File: src/rtl/prng_generator.sv
// Bank of NUM parallel 32-bit Fibonacci LFSR lanes (taps 32,22,2,1).
// Lane i seeds from seed_arr + i + 1, so every lane starts non-zero on a distinct sequence.
// q is the XOR of all lane states. lanes exposes each raw lane register.
// period_done pulses on the step where lane 0 returns to its captured seed.
module prng_generator #(
  parameter int unsigned N   = 32,
  parameter int unsigned NUM = 3
) (
  input  logic             clk,
  input  logic             reset_n,
  input  logic [NUM-1:0]   seed_arr,
  input  logic             load,
  input  logic             en,
  output logic [N-1:0]     q,
  output logic [NUM*N-1:0] lanes,
  output logic             q_valid,
  output logic             period_done
);

  // Lane state, seed computed from the live input, and seed captured at the last reset/load.
  logic [N-1:0] seed_calc [NUM];
  logic [N-1:0] seed_q    [NUM];
  logic [N-1:0] lane_q    [NUM];
  logic [N-1:0] lane_step [NUM];
  logic         q_valid_q;
  logic         period_done_q;

  // Per-lane seed: zero-extended seed base plus (lane index + 1), N-bit wrap.
  always_comb begin
    for (int i = 0; i < NUM; i++) begin
      seed_calc[i] = {{(N - NUM){1'b0}}, seed_arr} + N'(i + 1);
    end
  end

  // One LFSR step per lane. An all-zero lane (lock-up) reloads its captured seed instead.
  always_comb begin
    for (int i = 0; i < NUM; i++) begin
      if (lane_q[i] == '0) begin
        lane_step[i] = seed_q[i];
      end else begin
        lane_step[i] = {lane_q[i][N-2:0],
                        lane_q[i][31] ^ lane_q[i][21] ^ lane_q[i][1] ^ lane_q[i][0]};
      end
    end
  end

  // State update with priority reset > load > enable. Reset and load both reseed every lane.
  always_ff @(posedge clk) begin
    if (!reset_n || load) begin
      for (int i = 0; i < NUM; i++) begin
        lane_q[i] <= seed_calc[i];
        seed_q[i] <= seed_calc[i];
      end
      q_valid_q     <= 1'b0;
      period_done_q <= 1'b0;
    end else if (en) begin
      for (int i = 0; i < NUM; i++) begin
        lane_q[i] <= lane_step[i];
      end
      q_valid_q     <= 1'b1;
      period_done_q <= (lane_step[0] == seed_q[0]);
    end else begin
      period_done_q <= 1'b0;
    end
  end

  // Output word is the XOR reduction across lanes; lanes is a flat register view.
  always_comb begin
    q     = '0;
    lanes = '0;
    for (int i = 0; i < NUM; i++) begin
      q              = q ^ lane_q[i];
      lanes[i*N +: N] = lane_q[i];
    end
  end

  assign q_valid     = q_valid_q;
  assign period_done = period_done_q;

endmodule

File: config.mk
export PLATFORM = asap7
export DESIGN_NAME = prng_generator
export DESIGN_NICKNAME = d
export VERILOG_FILES = /design/src/rtl/prng_generator.sv
export SDC_FILE = /design/constraint.sdc
export NUM_CORES = 1
export LEC_CHECK = 0
export ABC_AREA = 1
export BUFFER_PORTS_ARGS = -buffer_cell BUFx2_ASAP7_75t_R
export CORE_MARGIN = 1
export CORE_UTILIZATION = 57
export CORNER = TC
export CTS_BUF_LIST = BUFx4_ASAP7_75t_R
export CTS_CLUSTER_SIZE = 40
export DETAILED_ROUTE_END_ITERATION = 8
export PLACE_DENSITY = 0.84
export SLEW_MARGIN = 20
export SYNTH_ARGS = -nofsm -noshare
export SYNTH_HDL_FRONTEND = slang
export SYNTH_SLANG_ARGS = --single-unit
File: constraint.sdc
# times in ps, capacitances in fF
create_clock -name clk -period 298 [get_ports clk]
set_input_delay 0 -clock clk [delete_from_list [all_inputs] [get_ports clk]]
set_output_delay 0 -clock clk [all_outputs]
set_load 2 [all_outputs]
==> metrics, run 1 <==
Synth Instances=601; worst path required time=between 300 and 400 ps; Core Footprint=141.8 um2; most numerous cell in the Yosys netlist=INVx1; worst slack, placed=47.07 ps; Die Y=13.96 um; switching power=between 200 and 250 uW; fin worst setup slack=about 36 ps; synth warn=2; # DRC=0; initial core utilization=between 50% and 60%; sw frac=28.05%; first-pass GRT wire length=~2700 um; via count=roughly 5700; cell internal pwr=just under 600 uW; total gr overflow=0; worst hold path type=in -> reg; worst slew pin tran=152.9 ps; Cell variety after synth=27; DRT iter0 DRCs=85; Logic pwr share=16.9%; Cell Area, Synth=81.59 um2; cell family with the largest share of critical-path delay=flip-flops; total CTS buffers=9; H-tree levels=3; Final Wtd Congestion=0.5818; VDD IR-drop max=2669 uV; M2 wire length=about 630 um; #FFs+latches synth=109; Area contributors post-synth=DFFHQNx1 39%, XOR2x2 14%, OAI22x1 9.6%; Clock Latency Late Sink=67 ps; max frequency=3813 MHz; post-detail-place hpwl=roughly 1300 um; clk slew on worst S/H paths=31 ps; share of layout cells above drive strength 1=39.07%; Total GRT Usage=10.66%; CTS tree=done; outcome=complete, no violations; largest net degree at the start of global routing=55; Post-CTS Setup Bufs=0; Final Cycle Share=88.01%; Detail Route Antenna Nets=0; Max-Cap Viols=0; DR WL M3=817 um; IO Pins=between 100 and 150; Via density=6.538; CP Data Arrival Time=~310 ps; Filler Cell Count=678; crit path buf inv count=1; final layout net count=781; PD cells=8264 nW/um2; Mapped Nets=608; slowest cell delay on critical path=73 ps; IO buf count=approximately 140; clk sink count=between 100 and 150; Setup Crit Path Kind=reg -> reg; CTS Hold Buffers Added=16; row cnt=44; die area=195.0 um2; crit start category=flip-flop; worst rel slew slack=roughly 52%; # setup viols final=0; Synth area leader=DFFHQNx1; final wirelength=1679 um; antenna cell count=0; die width=roughly 14 um; Max Buffers Root-to-Sink=2; mean post-synth cell area=0.1358 um2; Layout Skew=a little under 5 ps; register area share after synthesis=approximately two fifths; RSZ-0062 raised after global routing=false; post-cts sizing count=0; max-slew violation count=0; M4 WL post-DR=164 um; FFs w/ async S/R, synth=0%; Final min period=262.3 ps; worst-path cell chain=NAND2x1, NOR2x1, NAND2x1, NOR2x1, AO21x2, BUFx6f, OAI22x1; proportion of power drawn by the clock network=a little over a quarter; CP max-delay cell=DFFHQNx1; Top FF cell, synth=DFFHQNx1; Fin. Hold Viols=0; setup TNS=0 ps; CP Max Fanout=10; endpoint class of the critical path=flip-flop; Root Driver=BUFx4; Synth-to-Final Area Change=19.14%; Initial DRT Pass Iterations=4; share of the synthesized area in the top cell type=between 30% and 40%; Leakage=around 95 nW; vias in the first global route=5517; WL per Instance=1.939 um; Sequential Power Share=56.4%; Post-synth top cells=120 x INVx1, 109 x DFFHQNx1, 84 x NAND2x1
power by group through the flow:
stage                     sequential, mW  clock [mW]  combinational [mW]
after floorplan                    0.471           0               0.110
after global placement             0.472           0               0.131
after detailed placement           0.472           0               0.132
after CTS                          0.453       0.214               0.136
after global routing               0.454       0.226               0.142
final                              0.453       0.214               0.136
sequential cells by signal (all words and copies together), names as in the netlist:
name         flops
q_valid          1
lane_q          96
period_done      1
seed_q          11
worst reg2reg max path: stages (launching register included):
cell      delay, ps
DFFHQNx1         73
NAND2x1          25
NOR2x1           16
NAND2x1          16
NOR2x1           15
AO21x2           47
BUFx6f           36
OAI22x1          17
kinds of logic after synthesis:
kind of cell	share of synthesized area (%)
flip-flops	38.96
AND/OR/NAND/NOR	14.65
XOR/XNOR	15.33
buffers and inverters	10.06
AO/OA/AOI/OAI	21.00
per-stage QoR:
step	util [%]	hold WS [ps]	power [mW]	area, um2	cells
finish	68.56	5.478	0.8033	97.20	866
global route	68.56	2.485	0.8214	97.20	866
CTS	68.56	2.165	0.8039	97.20	866
detailed placement	66.72	48.86	0.6041	94.60	835
global placement	66.72	48.17	0.6026	94.60	835
floorplan	-	19.97	0.5807	81.59	601
worst paths after layout:
check | from | to | slack [ps] | cells past startpoint
hold reg to reg | lane_q[0][52] | lane_q[0][52] | 60 | 1
setup reg to reg | lane_q[0][92] | lane_q[0][88] | 36 | 7
hold / removal | seed_arr[0] | seed_q[0][1] | 5 | 5
setup / recovery | lane_q[0][92] | lane_q[0][88] | 36 | 7
routing by layer:
metal	GRT usage, %	share of wire, %	up-vias
M7	0	0	-
M6	0	0	0
M5	3.519	3.8	0
M4	3.186	9.8	86
M3	21.42	49	332
M2	23.69	38	3020
M1	-	-	2224
area by class of cell:
cell class                      instances  area [um2]  area share [%]
Clock buffer                           11       1.123           1.155
Clock inverter                          4      0.3208          0.3300
Inverter                              122       5.438           5.595
Multi-Input combinational cell        345       41.60           42.79
Sequential cell                       109       31.78           32.70
Tap cell                               88       2.566           2.640
Timing Repair Buffer                  187       14.38           14.79
cells in the final DEF (no fill, tap or decap):
master,netlist,final
BUFx2,15,152
INVx1,120,120
DFFHQNx1,109,109
NAND2x1,84,84
XOR2x2,72,72
OAI22x1,54,54
NOR2x1,38,38
BUFx3,2,32
AO22x1,30,30
OAI21x1,15,15
AOI21x1,14,14
BUFx4,0,11
OA21x2,10,10
AO21x1,8,8
XNOR2x2,6,6
AND2x2,5,5
NAND2x2,2,2
INVx5,0,2
INVx2,1,2
BUFx6f,5,2
NOR2x2,1,1
AND2x4,1,1
INVx6,1,1
AO21x2,1,1
INVx3,0,1
OR2x2,1,1
OR3x1,1,1
AND3x1,1,1
OA211x2,1,1
BUFx10,0,1
(Power assumes the default switching activity.)
==> run 2: changes to the inputs <==
- CORE_MARGIN: 1 -> 2
- REMOVE_ABC_BUFFERS: default -> 1
==> run 2 against run 1 <==
Effect of this change:
- combinational power is essentially flat
- clock skew increased by 1.2 ps
- wire length increased by 4.7%
- register-to-register slack better by 3 ps
- cell area is 0.75% lower
- flip-flop and latch count is the same
- sequential share of layout area grew 0.25 points
- clock power fell by 4%
- die area is 31% higher
- critical path depth is the same
- critical path type unchanged
- largest power group unchanged
==> metrics, run 2 (synthesis gave the netlist of run 1 again) <==
Initial DRT Pass Iterations=4 (unchanged); max-slew violation count=0 (unchanged); total gr overflow=0 (unchanged); IO buf count=136 (unchanged); largest net degree at the start of global routing=36 (-35%); biggest regs=lane_q: 96 flops, seed_q: 11 flops; Post-Layout Cell Count=859 (-0.81%); post-detail-place hpwl=1382 um (+6.8%); crit start category=flip-flop; post-layout util=69.95% (+1.4 points); vias in the first global route=5388 (-2.3%); Final min period=259.5 ps (-2.769 ps); most frequent cells in the layout=156 x BUFx2, 120 x INVx1, 109 x DFFHQNx1; Total GRT Usage=8.258% (-2.4 points); total CTS buffers=9 (unchanged); proportion of power drawn by the clock network=25.8% (-0.8 points); Root Driver=BUFx4; VDD IR-drop max=3567 uV (+34%); Setup Crit Path Kind=reg -> reg; Filler Cell Count=680 (+0.29%); sw frac=28.53% (+0.49 points); fin worst setup slack=38.50 ps (+2.769 ps); M4 WL post-DR=221 um (+35%); endpoint class of the critical path=flip-flop; Inst Count DP=824 (-1.3%); Layout Skew=6.041 ps (+1.230 ps); RSZ-0062 raised after global routing=false; cell internal pwr=567.1 uW (-1.9%); # setup viols final=0 (unchanged); worst slack, placed=51.54 ps (+4.468 ps); max reg flops=96 (unchanged); Clock Latency Late Sink=69 ps (about the same); Final Cycle Share=87.08% (-0.93 points); share of layout cells above drive strength 1=38.68% (-0.39 points); PD cells=8226 nW/um2 (-0.46%); IO Pins=137 (unchanged); CTS tree=done; M2 wire length=630 um (-0.47%); worst path required time=349 ps (about the same); worst rel slew slack=66.15% (+14 points); Die Y=15.96 um (+14%); Synth-to-Final Area Change=18.24%; row cnt=43 (-2.3%); worst slew pin tran=108.3 ps (-44.58 ps); final layout net count=776 (-0.64%); DR WL M3=844 um (+3.3%); clk slew on worst S/H paths=33 ps (+2 ps); DRT iter0 DRCs=131 (+54%); final wirelength=1758 um (+4.7%); via count=5665 (+0.053%); worst hold path type=in -> reg; Via density=6.595 (+0.87%); Final Wtd Congestion=0.5558 (-4.5%); Core Footprint=137.9 um2 (-2.7%); die width=15.96 um (+14%); Final Power=793.6 uW (-1.2%); clk sink count=109 (unchanged); commonest non-fill, non-tap cell in the layout=BUFx2; max frequency=3854 MHz (+1.1%); initial core utilization=59.15% (+1.6 points); # DRC=0 (unchanged); antenna cell count=0 (unchanged); Max Buffers Root-to-Sink=2 (unchanged); die area=254.8 um2 (+31%); Sequential Power Share=57.3% (+0.9 points); post-cts sizing count=0 (unchanged); Reg with most FFs=lane_q; Leakage=92.91 nW (-1.9%); Max-Cap Viols=0 (unchanged); H-tree levels=3 (unchanged); WL per Instance=2.047 um (+5.6%); switching power=226.4 uW (+0.51%); Detail Route Antenna Nets=0 (unchanged); first-pass GRT wire length=2774 um (+4.6%); CP Data Arrival Time=311 ps (-2 ps); CP Max Fanout=27 (+17); Logic pwr share=17.0% (about the same); outcome=complete, no violations; Fin. Hold Viols=0 (unchanged)
==> run 2: path summary, 6_finish.rpt <==
check                     start  slack [ps]            end  depth (start not counted)
hold reg to reg   lane_q[0][52]          60  lane_q[0][52]                          1
hold / removal      seed_arr[0]           2   seed_q[0][2]                          5
setup reg to reg  lane_q[0][48]          39  lane_q[0][61]                          7
setup / recovery  lane_q[0][48]          39  lane_q[0][61]                          7
==> run 2: power by group through the flow <==
stage	clock network (mW)	logic (mW)	registers, mW
after floorplan	0	0.0993	0.472
after global placement	0	0.129	0.473
after detailed placement	0	0.130	0.473
after CTS	0.204	0.135	0.455
after global routing	0.216	0.141	0.455
final	0.205	0.135	0.454
==> run 2: cell type report <==
class	instances	area, um2	area share, %
Multi-Input combinational cell	345	41.60	43.12
Sequential cell	109	31.78	32.95
Timing Repair Buffer	182	13.82	14.33
Inverter	122	5.438	5.637
Tap cell	86	2.508	2.599
Clock buffer	9	0.9185	0.9521
Clock inverter	6	0.4082	0.4232
==> run 2: per-stage QoR <==
| step | cell area [um2] | setup TNS (ps) | hold WS, ps |
|---|---|---|---|
| 5_1_grt | 96.48 | 0 | 1.953 |
| 4_1_cts | 96.40 | 0 | 0.9856 |
| 3_5_place_dp | 93.69 | 0 | 48.32 |
| 2_1_floorplan | 78.80 | -1504 | 16.36 |
| 6_report | 96.48 | 0 | 2.033 |
| 3_3_place_gp | 93.69 | 0 | 47.87 |
==> run 2: per-layer routing <==
metal,vias up,global-route usage [%],share of wire [%]
M1,2214,-,-
M2,3005,17.13,36
M3,367,16.28,48
M4,79,4.405,13
M5,0,2.537,3.5
M6,0,0,0
M7,-,0,0
==> run 2: worst max-delay path: stages (launching register included) <==
cell	delay, ps
DFFHQNx1	74
NAND2x1	25
NOR2x1	16
NAND2x1	17
NOR2x1	15
AO21x1	24
BUFx6f	27
OAI22x1	22
==> run 2: timing repair <==
action	4_1_cts	5_1_grt
endpoints found under the hold margin	39	1
setup buffers	0	0
hold buffers	19	1
==> run 3: changes to the inputs <==
- ABC_AREA: 1 -> 0
- CORE_MARGIN: 2 -> default
==> run 3 against run 2 <==
Effect of this change:
- worst setup slack lost 22 ps
- register-to-register slack worse by 22 ps
- synthesized cell count decreased by 10%
- clock skew fell by 1.4 ps
- maximum frequency is 7.7% lower
- sequential power is 2% higher
- wire length is 6.3% lower
- worst hold slack lost 0.52 ps
- power grew 4.1%
- cell area decreased by 4.4%
==> metrics, run 3 <==
outcome=complete, no violations; die area=185.7 um2 (-27%); hold depth=5 (unchanged); Fin. Hold Viols=0 (unchanged); max frequency=3559 MHz (-7.7%); Leakage=88.49 nW (-4.8%); endpoint class of the critical path=flip-flop; post-detail-place hpwl=1274 um (-7.8%); max reg flops=96 (unchanged); crit start category=flip-flop; Setup Crit Path Kind=reg -> reg; synth warn=2 (unchanged); #FFs+latches synth=109 (unchanged); total CTS buffers=9 (unchanged); IO Pins=137 (unchanged); clk sink count=109 (unchanged); worst slew pin tran=140.0 ps (+31.72 ps); post-cts sizing count=0 (unchanged); Via density=7.011 (+6.3%); initial core utilization=58.81% (-0.34 points); Cell Area, Synth=77.07 um2 (-5.5%); placed cell areas=89.71 um2 (-4.2%); CTS Hold Buffers Added=16 (-3); Total GRT Usage=10.83% (+2.6 points); r2r startpoint=lane_q[0][90]; Root Driver=BUFx4; # DRC=0 (unchanged); die width=13.63 um (-15%); Final Wtd Congestion=0.5683 (+2.2%); WL per Instance=2.073 um (+1.3%); Synth area leader=DFFHQNx1; biggest regs=lane_q: 96 flops, seed_q: 11 flops; row cnt=42 (-2.3%); Final Cell Area=92.25 um2 (-4.4%); Reg2Reg Setup Slack=17 ps (-22 ps); vias in the first global route=5214 (-3.2%); CTS tree=done; final wirelength=1648 um (-6.3%); IO buf count=136 (unchanged); Cell variety after synth=32 (+19%); most numerous cell in the Yosys netlist=DFFHQNx1; Synth-to-Final Area Change=19.69%; worst rel slew slack=56.24% (-9.9 points); CP Data Arrival Time=342 ps (+31 ps); mean post-synth cell area=0.1430 um2 (+5.3%); Clock Latency Late Sink=66 ps (-2 ps); CP startpoint=lane_q[0][90]; Post-synth top cells=109 x DFFHQNx1, 107 x INVx1, 76 x XNOR2x2; clk slew on worst S/H paths=30 ps (-2 ps); most frequent cells in the layout=152 x BUFx2, 109 x DFFHQNx1, 107 x INVx1; via count=5574 (-1.6%); Layout Skew=4.667 ps (-1.374 ps); fin worst setup slack=16.99 ps (-21.51 ps); final layout net count=714 (-8.0%); max-slew violation count=0 (unchanged); Synth Instances=539 (-10%); # setup viols final=0 (unchanged); Worst R2R End=lane_q[0][88]; VDD IR-drop max=4160 uV (+17%); first-pass GRT wire length=2549 um (-8.1%); slowest cell delay on critical path=72 ps (-2 ps); Reg with most FFs=lane_q; worst slack, placed=29.09 ps (-22.45 ps); Critical Path Sink=lane_q[0][88]; Die Y=13.63 um (-15%); Area contributors post-synth=DFFHQNx1 41%, XNOR2x2 16%, OAI22x1 10%; total gr overflow=0 (unchanged); largest net degree at the start of global routing=39 (+8.3%); post-layout util=70.39% (+0.45 points); DRT iter0 DRCs=156 (+19%); Final Cycle Share=94.30% (+7.2 points); Max Buffers Root-to-Sink=2 (unchanged); H-tree levels=3 (unchanged); Max-Cap Viols=0 (unchanged); CP max-delay cell=DFFHQNx1; FFs w/ async S/R, synth=0% (unchanged); worst-path cell chain=AND4x1, AND5x1, AND3x4, AO21x1, BUFx3, OAI22x1; PD cells=8959 nW/um2 (+8.9%); worst reg2reg path depth=6 (-1); share of layout cells above drive strength 1=46.69% (+8.0 points); Top FF cell, synth=DFFHQNx1; Detail Route Antenna Nets=0 (unchanged); register area share after synthesis=41.24% (+2.3 points); share of the synthesized area in the top cell type=41.24% (+2.3 points); setup TNS=0 ps (unchanged); antenna cell count=0 (unchanged); worst path required time=359 ps (+10 ps); worst hold path type=in -> reg; Initial DRT Pass Iterations=4 (unchanged); Post-CTS Setup Bufs=0 (unchanged); commonest non-fill, non-tap cell in the layout=BUFx2; Core Footprint=131.0 um2 (-5.0%); RSZ-0062 raised after global routing=false; CP Max Fanout=16 (-41%); Final min period=281.0 ps (+21.51 ps)
run 3: cells by family (layout without fill, tap and decap cells):
family | Yosys count | count (layout) | synth area share (%)
and+or+nand+nor | 94 | 94 | 11.84
buffers and inverters | 135 | 307 | 9.610
xor gates and xnor gates | 79 | 79 | 16.44
AOI/OAI and AO/OA | 122 | 122 | 20.87
DFF | 109 | 109 | 41.24
run 3: layer usage:
metal	routed length, um	up-vias	track usage (%)
M3	805	355	21.85
M6	0	0	0
M4	166	78	3.433
M1	-	2131	-
M2	608	3010	23.81
M7	0	-	0
M5	67	0	3.725
run 3: critical path: cells and delay by family (launching register included):
kind	cells	cell delay, ps
AOI/OAI and AO/OA	2	42
buffers and inverters	1	40
DFF	1	72
and+or+nand+nor	3	114
run 3: worst min path at each step:
| stage | start | to |
|---|---|---|
| final | seed_arr[1] | seed_q[0][2] |
| after global routing | seed_arr[1] | seed_q[0][2] |
| after CTS | seed_arr[1] | seed_q[0][2] |
| after detailed placement | seed_arr[1] | seed_q[0][5] |
| after global placement | seed_arr[1] | seed_q[0][5] |
| after floorplan | en | q_valid |
run 3: cell type report:
cell class / count / area, um2
Inverter: 107 / 4.680
Multi-Input combinational cell: 295 / 37.88
Tap cell: 84 / 2.449
Timing Repair Buffer: 185 / 14.08
Fill cell: 628 / 38.80
Clock buffer: 10 / 1.021
Sequential cell: 109 / 31.78
Clock inverter: 5 / 0.3499
run 3: through the flow:
stage,power (mW),hold slack [ps],instances
finish,0.8265,1.514,795
global placement,0.6333,48.73,764
CTS,0.8257,0.2895,795
global route,0.8466,0.3260,795
detailed placement,0.6353,48.71,764
floorplan,0.5899,11.28,511
run 3: report_power, final:
| group | leakage [nW] | switching, mW | total [mW] | internal [mW] |
|---|---|---|---|---|
| combinational | 62.8 | 0.0741 | 0.157 | 0.0828 |
| clock | 1.55 | 0.138 | 0.205 | 0.0670 |
| sequential | 24.2 | 0.0185 | 0.465 | 0.446 |
